==> src/rtl/dm_arbiter.sv <==
// Data-memory arbiter: CPU MEM stage has priority, host port is force-granted after STARVE_MAX denials.
// Define ARB_STATS_EN to enable the stat_host_gnt / stat_force saturating counters.
module dm_arbiter #(
    parameter int AW         = 7,
    parameter int DW         = 32,
    parameter int STARVE_MAX = 4
) (
    input  logic          clk,
    input  logic          rst,
    input  logic          cpu_rd,
    input  logic          cpu_wr,
    input  logic [AW-1:0] cpu_addr,
    input  logic [DW-1:0] cpu_wdata,
    output logic [DW-1:0] cpu_rdata,
    output logic          cpu_stall,
    input  logic          host_req,
    input  logic          host_we,
    input  logic [AW-1:0] host_addr,
    input  logic [DW-1:0] host_wdata,
    output logic          host_gnt,
    output logic [DW-1:0] host_rdata,
    output logic          host_rvalid,
    output logic          mem_rd,
    output logic          mem_wr,
    output logic [AW-1:0] mem_addr,
    output logic [DW-1:0] mem_wdata,
    input  logic [DW-1:0] mem_rdata,
    output logic [15:0]   stat_host_gnt,
    output logic [15:0]   stat_force
);

    typedef enum logic {
        NORM  = 1'b0,
        FORCE = 1'b1
    } state_t;

    localparam logic [3:0] CNT_LAST = 4'(STARVE_MAX - 1);

    state_t        state_q;
    logic [3:0]    starve_cnt_q;
    logic          host_rvalid_q;
    logic [DW-1:0] host_rdata_q;
    logic          cpu_acc;
    logic          host_rd_gnt;

    assign cpu_acc     = cpu_rd | cpu_wr;
    assign host_rd_gnt = host_gnt & ~host_we;

    // Memory port mux; a simultaneous CPU read+write is treated as a write.
    always_comb begin
        cpu_stall = 1'b0;
        host_gnt  = 1'b0;
        mem_rd    = 1'b0;
        mem_wr    = 1'b0;
        mem_addr  = '0;
        mem_wdata = '0;
        if (state_q == FORCE) begin
            cpu_stall = 1'b1;
            host_gnt  = host_req;
            mem_rd    = host_req & ~host_we;
            mem_wr    = host_req & host_we;
            mem_addr  = host_addr;
            mem_wdata = host_wdata;
        end else if (cpu_acc) begin
            mem_rd    = cpu_rd & ~cpu_wr;
            mem_wr    = cpu_wr;
            mem_addr  = cpu_addr;
            mem_wdata = cpu_wdata;
        end else if (host_req) begin
            host_gnt  = 1'b1;
            mem_rd    = ~host_we;
            mem_wr    = host_we;
            mem_addr  = host_addr;
            mem_wdata = host_wdata;
        end
    end

    always_ff @(posedge clk) begin
        if (rst) begin
            state_q       <= NORM;
            starve_cnt_q  <= 4'd0;
            host_rvalid_q <= 1'b0;
            host_rdata_q  <= '0;
        end else begin
            host_rvalid_q <= host_rd_gnt;
            if (host_rd_gnt) begin
                host_rdata_q <= mem_rdata;
            end
            case (state_q)
                NORM: begin
                    // Only a denied host request advances the starvation count.
                    if (cpu_acc && host_req) begin
                        if (starve_cnt_q == CNT_LAST) begin
                            state_q      <= FORCE;
                            starve_cnt_q <= 4'd0;
                        end else begin
                            starve_cnt_q <= starve_cnt_q + 4'd1;
                        end
                    end else begin
                        starve_cnt_q <= 4'd0;
                    end
                end
                default: begin
                    state_q      <= NORM;
                    starve_cnt_q <= 4'd0;
                end
            endcase
        end
    end

    assign cpu_rdata   = mem_rdata;
    assign host_rdata  = host_rdata_q;
    assign host_rvalid = host_rvalid_q;

`ifdef ARB_STATS_EN
    logic [15:0] stat_gnt_q;
    logic [15:0] stat_force_q;

    always_ff @(posedge clk) begin
        if (rst) begin
            stat_gnt_q   <= 16'h0;
            stat_force_q <= 16'h0;
        end else begin
            if (host_gnt && (stat_gnt_q != 16'hFFFF)) begin
                stat_gnt_q <= stat_gnt_q + 16'd1;
            end
            if ((state_q == FORCE) && (stat_force_q != 16'hFFFF)) begin
                stat_force_q <= stat_force_q + 16'd1;
            end
        end
    end

    assign stat_host_gnt = stat_gnt_q;
    assign stat_force    = stat_force_q;
`else
    assign stat_host_gnt = 16'h0;
    assign stat_force    = 16'h0;
`endif

endmodule

==> config.mk <==
export PLATFORM = asap7
export DESIGN_NAME = dm_arbiter
export DESIGN_NICKNAME = d
export VERILOG_FILES = /design/src/rtl/dm_arbiter.sv
export SDC_FILE = /design/constraint.sdc
export NUM_CORES = 1
export LEC_CHECK = 0
export BUFFER_PORTS_ARGS = -buffer_cell BUFx2_ASAP7_75t_R
export CORE_UTILIZATION = 43
export CORNER = BC
export DETAILED_ROUTE_END_ITERATION = 16
export PLACE_DENSITY_LB_ADDON = 0.05
export SKIP_CTS_REPAIR_TIMING = 1
export SYNTH_ARGS = -nofsm -noshare
export SYNTH_HDL_FRONTEND = slang
export SYNTH_SLANG_ARGS = --single-unit
==> constraint.sdc <==
# times in ps, capacitances in fF
create_clock -name clk -period 170 [get_ports clk]
set_input_delay 17 -clock clk [delete_from_list [all_inputs] [get_ports clk]]
set_output_delay 17 -clock clk [all_outputs]
set_load 2 [all_outputs]
Word-level counts from Yosys, hierarchy flattened
Cells that the tools add are included.
{ "op_classes": {"addsub": 1, "eq_ne": 1, "n_mux": 17, "n_bitwise": 8, "reduce_logical": 3} }
{ "op_table": {"columns": ["cell", "count"], "rows": [
  ["32-bit 2-to-1 mux", 3],
  ["7-bit 2-to-1 mux", 3],
  ["1-bit 2-to-1 mux", 11],
  ["4-bit by 1-bit adder with 4-bit output, second input constant", 1],
  ["1-bit bitwise AND", 4],
  ["4-bit by 2-bit equality test with 1-bit output, second input constant", 1],
  ["4-bit OR reduction", 1],
  ["1-bit NOT", 3],
  ["3-bit OR reduction", 1],
  ["1-bit logical AND", 1],
  ["1-bit OR", 1]
]} }
{ "totals": {"ff_bits": 38, "in_bits": 116, "out_inout_bits": 140} }

Logic depth before layout (Yosys ltp)
Gate-level depths: netlist (run 1).
{ "depth": {"word_depth": 4, "ltp_mapped": 6} }

Worst setup path after synthesis (run 1)
Ideal clock, no wire load.
{ "synth_timing": {"path_kind": "register to output", "start": "register state_q", "end": "output port mem_addr[0]", "arrival_time_ps": 138.8, "slack_ps": 14.2, "path_stages_with_launch": 7, "path_cell_list": "DFFHQNx1 BUFx6f INVx3 OR4x1 BUFx3 BUFx4f OA21x2"} }
{ "synth_between": {"elab_chain_len": 1} }
{ "synth_rtl": {"columns": ["element", "line_no", "rtl"], "rows": [
  ["start, declared", "39", "state_t state_q;"],
  ["start signal, assigned", "80", "state_q <= NORM;"],
  ["start signal, assigned", "94", "state_q <= FORCE;"],
  ["start signal, assigned", "104", "state_q <= NORM;"],
  ["7-bit 2-to-1 mux", "57", "if (state_q == FORCE) begin"],
  ["end, declared", "25", "output logic [AW-1:0] mem_addr,"]
]} }
Every way passes these cells.

Worst setup path after layout (run 1)
{ "layout_timing": {"start": "register state_q", "end": "output port mem_wdata[14]"} }
{ "layout_between": {"elab_chain_len": 1} }
{ "layout_rtl": {"columns": ["element", "line_no", "rtl"], "rows": [
  ["32-bit 2-to-1 mux", "57", null],
  ["end, declared", "26", "output logic [DW-1:0] mem_wdata,"]
]} }
Every way passes these cells.

==> results.ini, run 1 <==
[outcome]
status = finished, violations left
violations = negative setup slack

[synthesis]
synth_cells = 409
synth_flop_cell = DFFHQNx1
syn_avg_cell_area_um2 = 0.104
synth_area_leaders = DFFHQNx1, AND2x2, BUFx2
synth_area_um2 = 42.6
ys_types = 25
ys_seq_area_share_pct = 26.0
ys_warn_count = 1
yosysTopAreaCell = DFFHQNx1
yosysMostFrequentCell = BUFx2
synth-seq-cells = 38
synthArstFlopShare_pct = 0
yosysTopAreaCellShare_pct = 26.0
ys_top_cells_by_count = BUFx2, AND2x2, OA21x2

[clock_network]
tritoncts = done
cts_max_path_buffers = 2
cts.sinks = 38
clk_pin_slew_ps = 26
insertion_delay_ps = 38
cts_root_buf = BUFx2
cts_made_buffers = 5
cts_max_level = 2

[sta]
finalCriticalPeriod_ps = 207
fin_crit_sh_pct = 122
max_freq_mhz = 4840
clock-skew-final_ps = 2.35
final_max_slew_viol_count = 0
relSlewSlack_pct = 68.6
finalSetupViolCount = 42
hold_viol = 0
whs_ps = 1.64
fin_ws_ps = -36.8
timing.setup.tns_ps = -1394
rsz0062_at_grt = yes
tightest_slew_ps = 100

[floorplan]
core_area_um2 = 96.1
chipWidth_um = 12.0
die-height_um = 12.0
initial_core_util_pct = 44.4
die_area_um2 = 143
io_pins = 256
rows = 36

[min_path]
hold_class = primary input to register
hp-start = mem_rdata[23]
whs_endpoint = host_rdata[23]$_SDFFE_PP0P_
hold_path_depth = 3

[power]
power-per-cell-area_nw_per_um2 = 15200
vdd_drop_max_uv = 6700
power_mw = 0.898
p_leak_nw = 39.1

[critical_path]
reg2regPathDepth = 5
r2r-start = state_q$_SDFF_PP0_
critical_path.cell_chain = OAI21x1, BUFx10, AND2x2, OA21x2, BUFx2
arrival_ps = 190
path_class = register to output pin
slowest_delay_ps = 52
worstPathMaxFanout = 18
worst_path_max_delay_cell = DFFHQNx2
crit_path_start_kind = register
cp_data_required_time_ps = 153
reg2reg_setup_slack_ps = 4
end_kind = output pin
r2r_end = host_rdata[26]$_SDFFE_PP0P_

[flow_run]
cap_viol_max_count = 0

[cells_and_area]
stdcell_count = 677
post-route-util_pct = 61.7
drive_gt1_share_pct = 64.8
nets = 720
diodes = 0
syn_to_final_growth_pct = 39.0

[routing]
first_pass_iters = 4
initialDrtViolationCount = 58
vias = 4068
wire_per_inst_um = 1.83
drcViolationCount = 0
ant_nets = 0
vias_per_cell = 6.01
wl_um = 1240

[placement]
place.port_buffers = 223
dp_cells = 653
dpl.hpwl_um = 983
place_congestion = 0.558

[grt]
grt_usage_pct = 9.96
grt_overflow_total = 0
grt_pass1_wl_um = 1830
grt_pass1_vias = 4129
grt_max_degree = 38

## worst max-delay path, delay by kind of cell (launching register included)
family                 cells  cell delay (ps)
AO/OA/AOI/OAI              2               38
flip-flops                 1               52
AND/OR/NAND/NOR            1               17
buffers and inverters      2               41
## worst max-delay path by stage
stage	from	end	slack (ps)	depth (start not counted)
finish	state_q$_SDFF_PP0_	mem_wdata[14]	-37	5
global route	state_q$_SDFF_PP0_	mem_wdata[24]	-43	5
CTS	state_q$_SDFF_PP0_	mem_addr[2]	-39	5
detailed placement	state_q$_SDFF_PP0_	mem_addr[2]	6	5
global placement	state_q$_SDFF_PP0_	mem_wdata[7]	8	5
floorplan	state_q$_SDFF_PP0_	mem_addr[0]	14	6
## registers in the layout, indices dropped and copies added, names as in the netlist
| name | count |
|---|---|
| state_q | 1 |
| host_rvalid | 1 |
| starve_cnt_q | 4 |
| host_rdata | 32 |
## cell type report
cell class	instances	area [um^2]
fillers	594	36.8
multi-input cells	235	22.6
repair buffers	254	19.6
flip-flops and latches	38	11.1
well taps	72	2.10
inverters	38	1.69
tie cells	32	1.40
clock buffers	8	0.787
## routing by layer
metal | track usage (%) | vias up | wire length (um)
M5 | 6.85 | 0 | 153
M6 | 0 | 0 | 0
M4 | 5.44 | 161 | 155
M3 | 18.9 | 356 | 541
M7 | 0 | - | 0
M2 | 18.2 | 1920 | 386
M1 | - | 1631 | -
## logic make-up (layout without fill, tap and decap cells)
logic type                count (synthesis)  after routing  synth area share, %
AOI/OAI and AO/OA                        77             77                 17.4
xor gates and xnor gates                  2              2                0.753
buffers and inverters                   135            300                 21.1
DFF                                      38             38                 26.0
other                                     1             32                0.103
and+or+nand+nor                         156            156                 34.6
## cell usage in the layout (no fill, tap or decap), types with 2 or more instances in the layout
master    netlist  routed
DFFHQNx1       38      37
INVx1          37      37
OA21x2         42      42
AO21x1         32      32
BUFx3           5      13
AND2x2         82      80
BUFx6f          1       7
BUFx10          0       2
TIELOx1         1      32
AND5x1         32      32
BUFx4f          2       3
BUFx2          89     236
AND2x4          0       2
NOR2x1         35      35
## metrics by stage
stage,instance area (um^2),setup WS [ps]
detailed placement,56.7,6.31
CTS,57.5,-39.0
global placement,56.7,7.85
floorplan,44.0,14.2
finish,59.3,-36.8
global route,59.3,-43.1
## power by group
part | internal, mW | switching, mW
sequential | 0.345 | 0.00547
combinational | 0.187 | 0.149
clock | 0.101 | 0.112
total | 0.633 | 0.266
Note: power is estimated with default switching activity, not from simulation.
==> inputs of run 2 (changes only) <==
--- a/config.mk
+++ b/config.mk
@@ -8,2 +8,3 @@
 export BUFFER_PORTS_ARGS = -buffer_cell BUFx2_ASAP7_75t_R
+export CAP_MARGIN = 20
 export CORE_UTILIZATION = 43
==> constraint.sdc (replaced) <==
# times in ps, capacitances in fF
create_clock -name clk -period 170 [get_ports clk]
set_input_delay 25.5 -clock clk [delete_from_list [all_inputs] [get_ports clk]]
set_output_delay 25.5 -clock clk [all_outputs]
set_load 2 [all_outputs]
==> results.ini, run 2 (synthesis results as in run 1) <==
[placement]
placed_area_um2 = 57.2  ; +0.77%
dpl.hpwl_um = 995  ; +1.2%
place.port_buffers = 223  ; unchanged
place_congestion = 0.568  ; +1.8%

[critical_path]
worstPathMaxFanout = 25  ; +7
arrival_ps = 189  ; about the same
r2r-start = state_q$_SDFF_PP0_
r2r_end = host_rvalid$_SDFF_PP0_
path_class = register to output pin
crit_path_start_kind = register
end_kind = output pin
reg2reg_setup_slack_ps = 1  ; -3 ps
reg2regPathDepth = 5  ; unchanged
cp_data_required_time_ps = 145  ; -9 ps
cp-startpoint = state_q$_SDFF_PP0_

[routing]
wire_per_inst_um = 1.83  ; +0.40%
vias_per_cell = 5.95  ; -0.97%
wl_m2_um = 383  ; -0.78%
m3_length_um = 533  ; -1.5%
vias = 3957  ; -2.7%
initialDrtViolationCount = 63  ; +8.6%
first_pass_iters = 3  ; -1
wl_um = 1220  ; -1.4%
ant_nets = 0  ; unchanged
wl_m4_um = 154  ; -0.65%
drcViolationCount = 0  ; unchanged

[cells_and_area]
fill_cells = 597  ; +0.51%
design_area_um2 = 58.5  ; -1.2%
post-route-util_pct = 60.9  ; -0.74 points
mostFrequentLayoutCell = BUFx2
syn_to_final_growth_pct = 37.4
nets = 708  ; -1.7%
drive_gt1_share_pct = 64.1  ; -0.71 points
layout_common_cells = BUFx2, AND2x2, OA21x2, INVx1, DFFHQNx1
diodes = 0  ; unchanged
largest_reg_flops = 32  ; unchanged

[power]
power-per-cell-area_nw_per_um2 = 14800  ; -2.4%
vdd_drop_max_uv = 5180  ; -23%
p_leak_nw = 38.8  ; -0.78%
power_mw = 0.867  ; -3.5%

[sta]
hold_viol = 0  ; unchanged
rsz0062_at_grt = yes
final_max_slew_viol_count = 0  ; unchanged
finalCriticalPeriod_ps = 214  ; +7.42 ps
fin_crit_sh_pct = 126  ; +4.4 points
whs_ps = 7.04  ; +5.41 ps
fin_ws_ps = -44.2  ; -7.42 ps
finalSetupViolCount = 42  ; unchanged
timing.setup.tns_ps = -1710  ; -317 ps
clock-skew-final_ps = 3.29  ; +0.942 ps
relSlewSlack_pct = 68.6  ; about the same
max_freq_mhz = 4670  ; -3.5%
tightest_slew_ps = 100  ; +0.0752 ps

[clock_network]
cts.sinks = 38  ; unchanged
cts_max_level = 2  ; unchanged
tritoncts = done
clk_pin_slew_ps = 30  ; +4 ps
cts_root_buf = BUFx2
cts_max_path_buffers = 2  ; unchanged
insertion_delay_ps = 40  ; +3 ps
cts_made_buffers = 5  ; unchanged

[floorplan]
initial_core_util_pct = 44.4  ; unchanged
core_area_um2 = 96.1  ; unchanged
io_pins = 256  ; unchanged
chipWidth_um = 12.0  ; unchanged
die_area_um2 = 143  ; unchanged
die-height_um = 12.0  ; unchanged
rows = 36  ; unchanged

[min_path]
hold_path_depth = 3  ; unchanged
hold_class = primary input to register
whs_endpoint = host_rdata[13]$_SDFFE_PP0P_
hp-start = mem_rdata[13]

[outcome]
status = finished, violations left
violations = negative setup slack

[grt]
grt_usage_pct = 9.92  ; -0.035 points
grt_overflow_total = 0  ; unchanged
grt_pass1_vias = 3987  ; -3.4%
grt_max_degree = 37  ; -2.6%
grt_pass1_wl_um = 1810  ; -1.1%

[flow_run]
cap_viol_max_count = 0  ; unchanged

-- run 2: changes by cell type in the layout (fill, tap and decap cells not counted), moves of 2 or more --
cell    before  now
BUFx2      236  208
BUFx3       13   25
BUFx6f       7   14
BUFx4f       3    0
BUFx10       2    0
INVx3        1    3
-- run 2: per-layer routing --
layer  part of all wire [%]  global-route usage [%]  up-vias
M5                       12                    6.37        0
M3                       44                    19.4      332
M2                       31                    17.7     1856
M7                        0                       0        -
M4                       13                    5.61      162
M6                        0                       0        0
M1                        -                       -     1607
-- run 2: final cells by class --
type | count | area [um^2] | share of cell area, %
Clock buffer | 5 | 0.365 | 0.623
Sequential cell | 38 | 11.1 | 19.0
Multi-Input combinational cell | 235 | 22.6 | 38.6
Tie cell | 32 | 1.40 | 2.39
Tap cell | 72 | 2.10 | 3.59
Clock inverter | 3 | 0.248 | 0.423
Timing Repair Buffer | 242 | 19.0 | 32.5
Inverter | 38 | 1.69 | 2.89
-- run 2: how the worst max path moves through the flow --
stage	end	slack, ps	cells after the start
global route	mem_wdata[15]	-50	5
global placement	host_rdata[6]$_SDFFE_PP0P_	3	5
finish	mem_addr[0]	-44	5
floorplan	mem_addr[0]	6	6
CTS	mem_wdata[8]	-46	5
detailed placement	host_rdata[15]$_SDFFE_PP0P_	-0.5	5
-- run 2: where the power goes --
part / total [mW] / switching, mW / internal (mW)
Combinational: 0.336 / 0.148 / 0.188
Sequential: 0.351 / 0.00549 / 0.345
Clock: 0.180 / 0.128 / 0.0521
Total: 0.867 / 0.282 / 0.585
-- run 2: metrics by stage --
stage | cells | worst slack [ps]
after floorplan | 440 | 5.71
after global placement | 656 | 2.69
after detailed placement | 656 | -0.466
after CTS | 664 | -46.2
after global routing | 665 | -50.0
final | 665 | -44.2
-- run 2: worst max-delay path, cell delays in order (launching register included) --
cell and delay, ps:
DFFHQNx2 53, INVx3 7, OR4x1 28, BUFx6f 20, OA21x2 19, BUFx3 14
==> inputs of run 3 (changes only) <==
ABC_AREA = 1   (was default)
CORE_UTILIZATION = 44   (was 43)
==> results.ini, run 3 <==
[cells_and_area]
syn_to_final_growth_pct = 35.5
drive_gt1_share_pct = 43.7  ; -20 points
largest_reg_flops = 32  ; unchanged
diodes = 0  ; unchanged
layout_common_cells = BUFx2, NAND2x1, AOI21x1, INVx1, DFFHQNx1
design_area_um2 = 64.4  ; +10%
nets = 724  ; +2.3%
post-route-util_pct = 60.9  ; -0.087 points
mostFrequentLayoutCell = BUFx2

[routing]
vias = 4013  ; +1.4%
vias_per_cell = 5.86  ; -1.5%
drcViolationCount = 0  ; unchanged
top_layer = M5
wl_um = 1200  ; -1.3%
wl_m4_um = 180  ; +17%
wl_m2_um = 436  ; +14%
initialDrtViolationCount = 70  ; +11%
ant_nets = 0  ; unchanged
wire_per_inst_um = 1.76  ; -4.2%
m3_length_um = 490  ; -8.1%
first_pass_iters = 3  ; unchanged

[clock_network]
cts_root_buf = BUFx2
cts.sinks = 38  ; unchanged
cts_max_level = 2  ; unchanged
cts_made_buffers = 5  ; unchanged
cts_max_path_buffers = 2  ; unchanged
insertion_delay_ps = 39  ; -2 ps
tritoncts = done
clk_pin_slew_ps = 26  ; -5 ps

[synthesis]
syn_avg_cell_area_um2 = 0.114  ; +9.7%
synth-seq-cells = 38  ; unchanged
ys_types = 19  ; -24%
synth_flop_cell = DFFHQNx1
synth_cells = 416  ; +1.7%
synth_area_um2 = 47.5  ; +12%
yosysTopAreaCell = DFFHQNx1
yosysMostFrequentCell = NAND2x1
ys_top_cells_by_count = NAND2x1, BUFx2, AOI21x1
synthArstFlopShare_pct = 0  ; unchanged
synth_area_leaders = DFFHQNx1, AOI21x1, NAND2x1
yosysTopAreaCellShare_pct = 23.3  ; -2.7 points
ys_seq_area_share_pct = 23.3  ; -2.7 points
ys_warn_count = 1  ; unchanged

[critical_path]
r2r-start = state_q$_SDFF_PP0_
worstPathMaxFanout = 14  ; -44%
r2r_end = host_rdata[24]$_SDFFE_PP0P_
critical_path.cell_chain = INVx5, AOI21x1, BUFx6f, NAND2x1, AOI21x1, BUFx3
reg2regPathDepth = 7  ; +2
crit_path_start_kind = register
reg2reg_setup_slack_ps = -5  ; -6 ps
slowest_delay_ps = 55  ; +2 ps
worst_path_max_delay_cell = DFFHQNx2
cpMostUsedCell = AOI21x1
cp_data_required_time_ps = 145  ; about the same
path_class = register to output pin
arrival_ps = 186  ; -2 ps
end_kind = output pin

[floorplan]
chipWidth_um = 12.4  ; +3.7%
rows = 38  ; +5.6%
die-height_um = 12.4  ; +3.7%
die_area_um2 = 154  ; +7.5%
core_area_um2 = 106  ; +10%
io_pins = 256  ; unchanged
initial_core_util_pct = 44.9  ; +0.55 points

[sta]
fin_crit_sh_pct = 125  ; -1.4 points
hold_viol = 0  ; unchanged
relSlewSlack_pct = 66.0  ; -2.6 points
max_freq_mhz = 4720  ; +1.1%
tightest_slew_ps = 109  ; +8.34 ps
finalSetupViolCount = 73  ; +74%
finalCriticalPeriod_ps = 212  ; -2.38 ps
final_max_slew_viol_count = 0  ; unchanged
rsz0062_at_grt = yes
clock-skew-final_ps = 2.78  ; -0.507 ps
whs_ps = 2.34  ; -4.70 ps
fin_ws_ps = -41.8  ; +2.38 ps

[placement]
placed_area_um2 = 61.9  ; +8.3%
dpl.hpwl_um = 997  ; +0.12%
place.port_buffers = 223  ; unchanged
pre_cts_slack_ps = 0.0731  ; +0.539 ps
place_congestion = 0.563  ; -0.83%

[outcome]
violations = negative setup slack
status = finished, violations left

[min_path]
hold_class = primary input to register
hp-start = rst
whs_endpoint = host_rvalid$_SDFF_PP0_
hold_path_depth = 3  ; unchanged

[grt]
grt_max_degree = 33  ; -11%
grt_usage_pct = 9.11  ; -0.81 points
grt_overflow_total = 0  ; unchanged
grt_pass1_vias = 3995  ; +0.20%
grt_pass1_wl_um = 1840  ; +1.5%

[power]
power-per-cell-area_nw_per_um2 = 15500  ; +4.9%
power_mw = 1.00  ; +15%
p_leak_nw = 39.7  ; +2.4%
vdd_drop_max_uv = 6980  ; +35%

[flow_run]
cap_viol_max_count = 0  ; unchanged

[run 3: cell count changes in the layout (fill, tap and decap cells not counted), moves of 33 or more]
cell	before	now
OA21x2	42	1
NAND3x1	0	34
NAND2x1	1	83
OAI21x1	1	34
AOI21x1	1	73
AND2x2	80	1
[run 3: final cells by class]
type,instances,area [um^2]
Clock buffer,8,1.15
Fill cell,654,41.4
Inverter,44,2.01
Multi-Input combinational cell,239,26.8
Sequential cell,38,11.1
Tap cell,76,2.22
Tie cell,32,1.40
Timing Repair Buffer,248,19.7
[run 3: kinds of logic (layout without fill, tap and decap cells)]
family | after synthesis | after routing | share of synthesized area (%)
buffers and inverters | 138 | 300 | 20.4
AND/OR/NAND/NOR | 128 | 128 | 28.9
XOR/XNOR | 2 | 2 | 0.675
other | 1 | 32 | 0.0920
flip-flops | 38 | 38 | 23.3
AO/OA/AOI/OAI | 109 | 109 | 26.7
[run 3: metal layers]
layer | vias to the layer above | GRT usage [%]
M1 | 1605 | -
M2 | 1954 | 20.8
M3 | 331 | 16.0
M4 | 123 | 4.53
M5 | 0 | 3.81
M6 | 0 | 0
M7 | - | 0
[run 3: worst max-delay path by stage]
stage / start / endpoint / slack, ps / cells past startpoint
global placement: state_q$_SDFF_PP0_ / host_rdata[19]$_SDFFE_PP0P_ / 2 / 5
global route: state_q$_SDFF_PP0_ / mem_wdata[1] / -50 / 6
CTS: state_q$_SDFF_PP0_ / mem_wdata[31] / -42 / 6
floorplan: state_q$_SDFF_PP0_ / mem_addr[6] / 5 / 5
detailed placement: state_q$_SDFF_PP0_ / host_rdata[21]$_SDFFE_PP0P_ / 0.07 / 5
finish: state_q$_SDFF_PP0_ / mem_wdata[4] / -42 / 6
[run 3: power breakdown]
group | switching, mW | internal (mW) | total [mW]
logic | 0.202 | 0.159 | 0.361
registers | 0.00248 | 0.345 | 0.347
clock network | 0.120 | 0.172 | 0.292
total | 0.325 | 0.675 | 1.00
[run 3: worst max-delay path: cells and delay by family, from the launching register on]
family          cells  cell delay, ps
buf+inv             3              47
simple gates        1              10
compound gates      2              30
flops               1              55
[run 3: stage by stage]
stage	std cells	TNS [ps]
4_1_cts	680	-1649
3_3_place_gp	672	0
6_report	685	-1697
2_1_floorplan	447	0
5_1_grt	685	-2190
3_5_place_dp	672	0
